===== src/rtl/sprx_pkg.sv =====
// Shared types and widths for the serial parity receiver.
package sprx_pkg;

  localparam int unsigned DATA_W = 8;
  localparam int unsigned CNT_W  = 3;

  typedef enum logic [1:0] {
    IDLE = 2'd0,
    DATA = 2'd1,
    PAR  = 2'd2,
    STOP = 2'd3
  } sprx_state_e;

endpackage


===== src/rtl/parity_chk8.sv =====
// Combinational 8-bit parity checker; flags a mismatch over data plus parity bit.
module parity_chk8
  import sprx_pkg::*;
#(
  parameter int unsigned PARITY_ODD = 0
) (
  input  logic [DATA_W-1:0] data_i,
  input  logic              par_i,
  output logic              err_o
);

  localparam logic ODD = (PARITY_ODD != 0);

  // Even parity expects an even count of ones; odd parity inverts that.
  assign err_o = (^{data_i, par_i}) ^ ODD;

endmodule


===== src/rtl/serial_parity_rx.sv =====
// Bit-serial framed byte receiver (start, 8 data LSB first, parity, stop) with a
// one-entry valid/ready output register. Define SPRX_SYNC_EN to add a 2-flop
// synchronizer on sin with bit_en delayed to match.
module serial_parity_rx
  import sprx_pkg::*;
#(
  parameter int unsigned PARITY_ODD = 0
) (
  input  logic              clk,
  input  logic              rst_n,
  input  logic              bit_en,
  input  logic              sin,
  output logic [DATA_W-1:0] dout,
  output logic              dout_vld,
  input  logic              dout_rdy,
  output logic              par_err,
  output logic              frm_err,
  output logic              ovr,
  output logic              busy
);

  logic be;
  logic sd;

`ifdef SPRX_SYNC_EN
  logic [1:0] sin_sync_q;
  logic [1:0] be_dly_q;

  // Synchronizer idles high like the line; the strobe delay idles low.
  always_ff @(posedge clk or negedge rst_n) begin
    if (!rst_n) begin
      sin_sync_q <= '1;
      be_dly_q   <= '0;
    end else begin
      sin_sync_q <= {sin_sync_q[0], sin};
      be_dly_q   <= {be_dly_q[0], bit_en};
    end
  end

  assign sd = sin_sync_q[1];
  assign be = be_dly_q[1];
`else
  assign sd = sin;
  assign be = bit_en;
`endif

  sprx_state_e       state_q, state_d;
  logic [CNT_W-1:0]  cnt_q, cnt_d;
  logic [DATA_W-1:0] sr_q, sr_d;
  logic              par_q, par_d;
  logic [DATA_W-1:0] dout_q, dout_d;
  logic              vld_q, vld_d;
  logic              perr_q, perr_d;
  logic              ferr_q, ferr_d;
  logic              ovr_q, ovr_d;
  logic              perr_calc;
  logic              complete;

  parity_chk8 #(
    .PARITY_ODD (PARITY_ODD)
  ) u_chk (
    .data_i (sr_q),
    .par_i  (par_q),
    .err_o  (perr_calc)
  );

  always_ff @(posedge clk or negedge rst_n) begin
    if (!rst_n) begin
      state_q <= IDLE;
    end else begin
      state_q <= state_d;
    end
  end

  always_comb begin
    state_d = state_q;
    if (be) begin
      unique case (state_q)
        IDLE: if (!sd) state_d = DATA;
        DATA: if (cnt_q == CNT_W'(DATA_W - 1)) state_d = PAR;
        PAR:  state_d = STOP;
        STOP: state_d = IDLE;
        default: state_d = IDLE;
      endcase
    end
  end

  always_comb begin
    busy = (state_q != IDLE);
  end

  assign complete = be && (state_q == STOP);

  always_comb begin
    cnt_d = cnt_q;
    sr_d  = sr_q;
    par_d = par_q;
    if (be) begin
      unique case (state_q)
        IDLE: if (!sd) cnt_d = '0;
        DATA: begin
          sr_d  = {sd, sr_q[DATA_W-1:1]};
          cnt_d = cnt_q + CNT_W'(1);
        end
        PAR:     par_d = sd;
        default: ;
      endcase
    end
  end

  // A completion landing on a transfer edge reloads the register and keeps it valid;
  // a completion against a stalled full register is dropped and flagged.
  always_comb begin
    dout_d = dout_q;
    vld_d  = vld_q;
    perr_d = perr_q;
    ferr_d = ferr_q;
    ovr_d  = 1'b0;
    if (vld_q && dout_rdy) vld_d = 1'b0;
    if (complete) begin
      if (!vld_q || dout_rdy) begin
        dout_d = sr_q;
        perr_d = perr_calc;
        ferr_d = ~sd;
        vld_d  = 1'b1;
      end else begin
        ovr_d = 1'b1;
      end
    end
  end

  always_ff @(posedge clk or negedge rst_n) begin
    if (!rst_n) begin
      cnt_q  <= '0;
      sr_q   <= '0;
      par_q  <= 1'b0;
      dout_q <= '0;
      vld_q  <= 1'b0;
      perr_q <= 1'b0;
      ferr_q <= 1'b0;
      ovr_q  <= 1'b0;
    end else begin
      cnt_q  <= cnt_d;
      sr_q   <= sr_d;
      par_q  <= par_d;
      dout_q <= dout_d;
      vld_q  <= vld_d;
      perr_q <= perr_d;
      ferr_q <= ferr_d;
      ovr_q  <= ovr_d;
    end
  end

  assign dout     = dout_q;
  assign dout_vld = vld_q;
  assign par_err  = perr_q;
  assign frm_err  = ferr_q;
  assign ovr      = ovr_q;

endmodule

===== config.mk =====
export PLATFORM = asap7
export DESIGN_NAME = serial_parity_rx
export DESIGN_NICKNAME = d
export VERILOG_FILES = /design/src/rtl/sprx_pkg.sv /design/src/rtl/parity_chk8.sv /design/src/rtl/serial_parity_rx.sv
export SDC_FILE = /design/constraint.sdc
export NUM_CORES = 1
export LEC_CHECK = 0
export ABC_CLOCK_PERIOD_IN_PS = 205
export BUFFER_PORTS_ARGS = -buffer_cell BUFx2_ASAP7_75t_R
export CAP_MARGIN = 20
export CORE_UTILIZATION = 53
export CORNER = BC
export DETAILED_ROUTE_END_ITERATION = 10
export PLACE_DENSITY = 0.81
export SLEW_MARGIN = 20
export SYNTH_ARGS = -nofsm -noshare
export SYNTH_HDL_FRONTEND = slang
export SYNTH_SLANG_ARGS = --single-unit

===== constraint.sdc =====
# times in ps, capacitances in fF
create_clock -name clk -period 205 [get_ports clk]
set_input_delay 41 -clock clk [delete_from_list [all_inputs] [get_ports clk]]
set_output_delay 41 -clock clk [all_outputs]
set_load 10 [all_outputs]

==> metrics, run 1 <==
Yosys cell types 24; crit path DAT 147 ps; CP Max Fanout 11; Psw 0.473 mW; Tmin final 188 ps; Clock Root Buffer BUFx2; post-CTS setup buffer count 0; synthesized cell area 19.0 sq um; router iterations before antenna repair 2; actual slew at the worst max-slew pin 89.7 ps; via count 1106; Req. time, crit path 164 ps; sw frac 0.433; # DRC 0; Tot GR Track Use 0.0544; Core Footprint 33.7 sq um; Synth Register Bits 26; clk slew on worst S/H paths 30 ps; Clock Sinks 26; dpl ws 34.3 ps; PwrDens 48700 nW/um^2; Internal Power 0.618 mW; Port Buffers 17; Initial Util 0.564; DP Wirelength 208 um; post-route ant nets 0; Hold Violations, Final 0; fin cells 208; status finished clean; RePlAce Congestion 0.468; layout cell share with drive strength beyond 1 0.307; CTS max path bufs 2; post_cts resized 0; clock power share 0.068; maxcap violations 0; die width 7.98 um; Inserted Clock Buffers 3; CTS tree done; M2 WL 100 um; Die Height 7.98 um; period utilization 0.917; Die ar. 63.7 sq um; vias in the first global route 1047; # fillers 195; drt via density 5.32; yosys warns 1; max_slew headroom 0.720; # rows 21; Nets 173; worst hold stages 2; sequential power share 0.367; Total Power Consumption 1.09 mW; first-pass GRT wire length 458 um; M3 wire length 141 um; WL/cell 1.28 um; Fmax 5320 MHz; GR Overflow Total 0; final wirelength 267 um; Worst R2R Path Depth 3; post-synthesis sequential area ratio 0.519; io pins 18; final setup violation count 0; antenna cells 0; setup tns final 0 ps; RSZ-0062 raised after global routing no; Detailed Route Iter0 Violations 41; H-tree depth 1; M4 WL 14 um; Combinational Power Share 0.565; Area Overhead vs Synth 18.1%; Startpoint Class register; Post-Syn Instances 124; Clk Latency, worst-skew pair 36 ps; worst setup slack after layout 16.9 ps; largest net degree at the start of global routing 27; Cells after DPL 205; worst min path class in -> reg; multi-input logic area 7.81 sq um; maximum VDD drop 0.0122 V; Setup Skew 2.90 ps; Post-Route Utilization 0.665; Hold Buf Count CTS 0; Leak 11.1 nW; Crit. End Element output port; mean post-synth cell area 0.153 sq um; Setup CP Type reg -> out; Storage cell area 9.86 sq um; max-slew violations 0
==> registers in the layout, indices dropped and copies added, names as in the netlist <==
name,cells
cnt_q,3
dout,8
dout_vld,1
frm_err,1
ovr,1
par_err,1
par_q,1
sr_q,8
state_q,2
==> critical path: stages (launching register included) <==
cell         delay, ps
DFFASRHQNx1         47
BUFx3               24
NAND2x1             10
BUFx2               28
==> through the flow <==
| stage | hold WS [ps] | instance area [sq um] |
|---|---|---|
| floorplan | 24.1 | 20.1 |
| global placement | 43.3 | 22.2 |
| detailed placement | 44.8 | 22.2 |
| CTS | 9.52 | 22.4 |
| global route | 7.68 | 22.4 |
| finish | 9.49 | 22.4 |
==> cell usage in the layout (no fill, tap or decap), drive strengths merged <==
| cell | instances |
|---|---|
| BUF | 21 |
| DFFASRHQN | 26 |
| NAND2 | 14 |
| XNOR2 | 7 |
| OR5 | 1 |
| NOR2 | 5 |
| XOR2 | 1 |
| AOI21 | 8 |
| INV | 19 |
| OAI22 | 1 |
| AO21 | 7 |
| OR2 | 2 |
| OA21 | 12 |
| AND3 | 1 |
| OAI21 | 3 |
| AND2 | 7 |
| OR3 | 5 |
| TIEHI | 26 |
==> path summary, 6_finish.rpt <==
path	endpoint	from	slack [ps]
hold / removal	dout_vld	dout_rdy	9
max in group asynchronous	dout[4]	rst_n	171
hold reg to reg	dout_vld	dout_vld	45
setup reg to reg	dout[5]	state_q[1]	30
min in group asynchronous	cnt_q[2]	rst_n	10
setup / recovery	busy	state_q[0]	17
==> routing by layer <==
layer | global-route usage | vias to the layer above | part of all wire
M7 | 0 | - | 0
M6 | 0 | 0 | 0
M5 | 0.0212 | 0 | 0.041
M4 | 0.0120 | 14 | 0.052
M3 | 0.116 | 54 | 0.53
M2 | 0.116 | 593 | 0.37
M1 | - | 445 | -
==> power by group through the flow <==
stage          combinational, mW  sequential, mW  clock [mW]
2_1_floorplan              0.556           0.394           0
3_3_place_gp               0.613           0.405           0
3_5_place_dp               0.620           0.408           0
4_1_cts                    0.621           0.402      0.0741
5_1_grt                    0.638           0.407      0.0797
6_report                   0.616           0.401      0.0741
==> cells by family after synthesis <==
| group | Yosys count | share of synthesized area |
|---|---|---|
| AO/OA/AOI/OAI | 31 | 0.172 |
| XOR/XNOR | 8 | 0.0691 |
| buffers and inverters | 23 | 0.0668 |
| flip-flops | 26 | 0.519 |
| other | 1 | 0.00230 |
| AND/OR/NAND/NOR | 35 | 0.171 |
==> final cells by class <==
class                           count  share of cell area
Sequential cell                    26               0.440
Multi-Input combinational cell     74               0.349
Timing Repair Buffer               18              0.0592
Tap cell                           42              0.0547
Tie cell                           26              0.0507
Inverter                           19              0.0371
Clock buffer                        3             0.00976
==> cell usage after synthesis (all sizes together) <==
| master | count | area, sq um |
|---|---|---|
| OAI21 | 3 | 0.350 |
| XNOR2 | 7 | 1.15 |
| OA21 | 12 | 1.22 |
| DFFASRHQN | 26 | 9.86 |
| NAND2 | 14 | 1.22 |
| AND3 | 1 | 0.0875 |
| OR5 | 1 | 0.117 |
| AO21 | 7 | 0.612 |
| AOI21 | 8 | 0.933 |
| TIEHI | 1 | 0.0437 |
| OR2 | 2 | 0.204 |
| AND2 | 7 | 0.612 |
| XOR2 | 1 | 0.160 |
| OR3 | 5 | 0.496 |
| NOR2 | 5 | 0.496 |
| BUF | 4 | 0.437 |
| INV | 19 | 0.831 |
| OAI22 | 1 | 0.146 |
Note: power is estimated with default switching activity, not from simulation.
==> run 2: changes to the inputs <==
Settings changed: MAX_ROUTING_LAYER set to M5.
==> metrics, run 2 (synthesis results as in run 1) <==
status finished clean; Worst R2R Path Depth 3 (unchanged); worst min path class in -> reg; Total Power Consumption 1.09 mW (-0.17%); GR peak layer M2; Hold Buf Count CTS 0 (unchanged); Post-Route Utilization 0.665 (unchanged); post_cts resized 0 (unchanged); Leak 11.1 nW (unchanged); H-tree depth 1 (unchanged); Clk Latency, worst-skew pair 36 ps (about the same); placed instance area 22.2 sq um (unchanged); first-pass GRT wire length 453 um (-1.1%); period utilization 0.915 (-0.00288); Setup Skew 2.97 ps (+0.0712 ps); worst-path cell chain NAND2x1 -> BUFx2; slowest stage cell on the critical path DFFASRHQNx1; Initial Util 0.564 (unchanged); dpl ws 34.2 ps (-0.107 ps); CP bufs+invs 1 (-1); worst hold stages 2 (unchanged); Hold Worst Slack 9.43 ps (-0.0599 ps); post-route ant nets 0 (unchanged); Crit. End Element output port; worst hold start dout_rdy; Port Buffers 17 (unchanged); Storage cell area 9.86 sq um (unchanged); max-slew violations 0 (unchanged); fin cells 208 (unchanged); Req. time, crit path 164 ps (about the same); crit path DAT 146 ps (about the same); Hold Violations, Final 0 (unchanged); layout cell share with drive strength beyond 1 0.307 (unchanged); Worst R2R Start state_q[1]; GR Overflow Total 0 (unchanged); Detailed Route Iter0 Violations 30 (-27%); R2R Setup Slk 31 ps (about the same); router iterations before antenna repair 2 (unchanged); Cells after DPL 205 (unchanged); Fmax 5330 MHz (+0.32%); FF-to-FF End dout[5]; clk slew on worst S/H paths 29 ps (about the same); final wirelength 267 um (unchanged); Area Overhead vs Synth 18.1% (unchanged); Core Footprint 33.7 sq um (unchanged); via count 1098 (-0.72%); delay-heaviest family, CP flip-flops; antenna cells 0 (unchanged); maximum VDD drop 0.0109 V (-11%); worst setup slack after layout 17.5 ps (+0.591 ps); RSZ-0062 raised after global routing no; CTS max path bufs 2 (unchanged); Setup CP Type reg -> out; actual slew at the worst max-slew pin 85.2 ps (-4.47 ps); CTS tree done; # rows 21 (unchanged); largest net degree at the start of global routing 27 (unchanged); Die ar. 63.7 sq um (unchanged); Die Height 7.98 um (unchanged); Tmin final 187 ps (-0.591 ps); post-CTS setup buffer count 0 (unchanged); die width 7.98 um (unchanged); WL/cell 1.28 um (unchanged); Worst Hold Path EP dout_vld; Clock Sinks 26 (unchanged); DP Wirelength 208 um (-0.19%); grt M3 use 0.112 (-0.00390); Inserted Clock Buffers 3 (unchanged); maxcap violations 0 (unchanged); drt via density 5.28 (-0.72%); fin area 22.4 sq um (unchanged); vias in the first global route 1027 (-1.9%); most frequent cells in the layout DFFASRHQNx1, TIEHIx1, BUFx2; PwrDens 48600 nW/um^2 (-0.17%); Clock Root Buffer BUFx2; RePlAce Congestion 0.511 (+9.3%); max_slew headroom 0.734 (+0.0140); # DRC 0 (unchanged); GRT M2 Usage 0.119 (+0.00300); CP Max Fanout 7 (-4); # fillers 188 (-3.6%); max incr delay on CP 64 ps (+17 ps); final setup violation count 0 (unchanged); io pins 18 (unchanged); Startpoint Class register; M4 Usage GRT 0.0114 (-0.000634); setup tns final 0 ps (unchanged); Tot GR Track Use 0.0703 (+0.0159); Nets 173 (unchanged); multi-input logic area 7.81 sq um (unchanged)
## run 2: cell counts in the layout (fill, tap and decap cells not counted)
No cell type changed its count.
## run 2: power breakdown
| part | switching, mW | internal (mW) |
|---|---|---|
| Combinational | 0.334 | 0.283 |
| Clock | 0.0530 | 0.0202 |
| Sequential | 0.0844 | 0.316 |
## run 2: layout make-up
| class | count | area share |
|---|---|---|
| Sequential cell | 26 | 0.440 |
| Multi-Input combinational cell | 74 | 0.349 |
| Timing Repair Buffer | 18 | 0.0592 |
| Tap cell | 42 | 0.0547 |
| Tie cell | 26 | 0.0507 |
| Inverter | 19 | 0.0371 |
| Clock buffer | 3 | 0.00976 |
## run 2: how the worst max path moves through the flow
stage / endpoint / cells past startpoint / startpoint
after floorplan: par_err / 5 / sr_q[5]
after global placement: dout[5] / 5 / bit_en
after detailed placement: dout[5] / 5 / bit_en
after CTS: busy / 3 / state_q[0]
after global routing: busy / 2 / state_q[1]
final: busy / 2 / state_q[1]
## run 2: metal layers
metal  vias up  wire (um)
M6           0          0
M5           0         10
M3          46        138
M7           -          0
M4          16         11
M1         445          -
M2         591        106
==> run 3: changes to the inputs <==
Settings changed: HOLD_SLACK_MARGIN set to 5.0, PLACE_DENSITY 0.81 to 0.77.
==> metrics, run 3 (synthesis results as in run 1) <==
status finished clean; maxcap violations 0 (unchanged); Die ar. 63.7 sq um (unchanged); post-CTS setup buffer count 0 (unchanged); RSZ-0062 raised after global routing no; Post-Route Utilization 0.671 (+0.00520); Worst Setup EP busy; Setup Skew 3.09 ps (+0.123 ps); actual slew at the worst max-slew pin 83.9 ps (-1.29 ps); sw frac 0.425 (-0.00718); max incr delay on CP 47 ps (-17 ps); Setup CP Type reg -> out; GR Overflow Total 0 (unchanged); antenna cells 0 (unchanged); CTS max path bufs 2 (unchanged); clock power share 0.087 (+0.020); Hold Violations, Final 0 (unchanged); post_cts resized 0 (unchanged); max_slew headroom 0.738 (+0.00402); Initial Util 0.564 (unchanged); Inserted Clock Buffers 3 (unchanged); Nets 173 (unchanged); max-slew violations 0 (unchanged); Cells after DPL 205 (unchanged); delay-heaviest family, CP buffers and inverters; Hold Worst Slack 8.92 ps (-0.510 ps); worst min path class in -> reg; FF-to-FF End sr_q[4]; # DRC 0 (unchanged); Clock Root Buffer BUFx2; crit path DAT 148 ps (about the same); via count 1117 (+1.7%); Combinational Power Share 0.553 (-0.013); sequential power share 0.359 (-0.008); CP Max Fanout 11 (+4); final wirelength 264 um (-1.1%); largest net degree at the start of global routing 27 (unchanged); Req. time, crit path 164 ps (about the same); Detailed Route Iter0 Violations 10 (-67%); fin cells 209 (+0.48%); layout cell share with drive strength beyond 1 0.311 (+0.00415); count of cell instances traversed by the critical path 3 (+1); Fmax 5300 MHz (-0.62%); H-tree depth 1 (unchanged); router iterations before antenna repair 2 (unchanged); WL/cell 1.26 um (-1.6%); vias in the first global route 1028 (+0.097%); Tot GR Track Use 0.0713 (+0.00103); DP Wirelength 206 um (-1.1%); Tmin final 189 ps (+1.18 ps); # rows 21 (unchanged); Core Footprint 33.7 sq um (unchanged); Internal Power 0.640 mW (+3.5%); Leak 11.3 nW (+1.4%); Total Power Consumption 1.11 mW (+2.2%); Die Height 7.98 um (unchanged); period utilization 0.920 (+0.00575); R2R Setup Slk 30 ps (about the same); Crit. End Element output port; Area Overhead vs Synth 19.0%; PwrDens 49300 nW/um^2 (+1.5%); worst setup path startpoint state_q[0]; first-pass GRT wire length 452 um (-0.22%); Worst R2R Start state_q[1]; slowest stage cell on the critical path DFFASRHQNx1; placed instance area 22.2 sq um (unchanged); dpl ws 34.7 ps (+0.439 ps); Clock Sinks 26 (unchanged); RePlAce Congestion 0.505 (-1.2%); CTS tree done; Clk Latency, worst-skew pair 37 ps (about the same); worst setup slack after layout 16.3 ps (-1.18 ps); Port Buffers 17 (unchanged); maximum VDD drop 0.0108 V (-0.51%); drt via density 5.34 (+1.2%); clk slew on worst S/H paths 30 ps (about the same); Hold Buf Count CTS 0 (unchanged); io pins 18 (unchanged); worst-path cell chain BUFx3 -> NAND2x1 -> BUFx2; CP bufs+invs 2 (+1); die width 7.98 um (unchanged); post-route ant nets 0 (unchanged); worst hold start dout_rdy; Worst R2R Path Depth 4 (+1); most frequent cells in the layout DFFASRHQNx1, TIEHIx1, BUFx2; Psw 0.474 mW (+0.55%); final setup violation count 0 (unchanged); fin area 22.6 sq um (+0.78%); setup tns final 0 ps (unchanged); Startpoint Class register
[run 3: power groups by stage]
stage	logic, mW	registers (mW)	clock network [mW]
5_1_grt	0.642	0.407	0.106
6_report	0.616	0.400	0.0974
2_1_floorplan	0.556	0.394	0
3_3_place_gp	0.613	0.405	0
4_1_cts	0.622	0.401	0.0994
3_5_place_dp	0.620	0.407	0
[run 3: cell type report]
| class | instances | area, sq um |
|---|---|---|
| clock buffers | 4 | 0.394 |
| fillers | 172 | 11.1 |
| inverters | 19 | 0.831 |
| multi-input cells | 74 | 7.81 |
| flip-flops and latches | 26 | 9.86 |
| well taps | 42 | 1.22 |
| tie cells | 26 | 1.14 |
| repair buffers | 18 | 1.33 |
[run 3: worst min path at each step]
stage / endpoint / slack [ps] / cells after the start
after floorplan: cnt_q[0] / 24 / 0
after global placement: dout_vld / 43 / 1
after detailed placement: dout_vld / 44 / 1
after CTS: dout_vld / 8 / 2
after global routing: dout_vld / 6 / 2
final: dout_vld / 9 / 2
[run 3: worst register-to-register path: stages (launching register included)]
cell and delay [ps]:
DFFASRHQNx1 64, NAND2x1 34, NOR2x1 31, AND2x2 24, AOI21x1 9
[run 3: metal layers]
| metal | routed length, um | vias to the layer above | GRT usage |
|---|---|---|---|
| M1 | - | 445 | - |
| M4 | 14 | 13 | 0.0133 |
| M5 | 11 | 0 | 0.0252 |
| M7 | 0 | - | - |
| M2 | 100 | 610 | 0.110 |
| M3 | 137 | 49 | 0.118 |
| M6 | 0 | 0 | - |
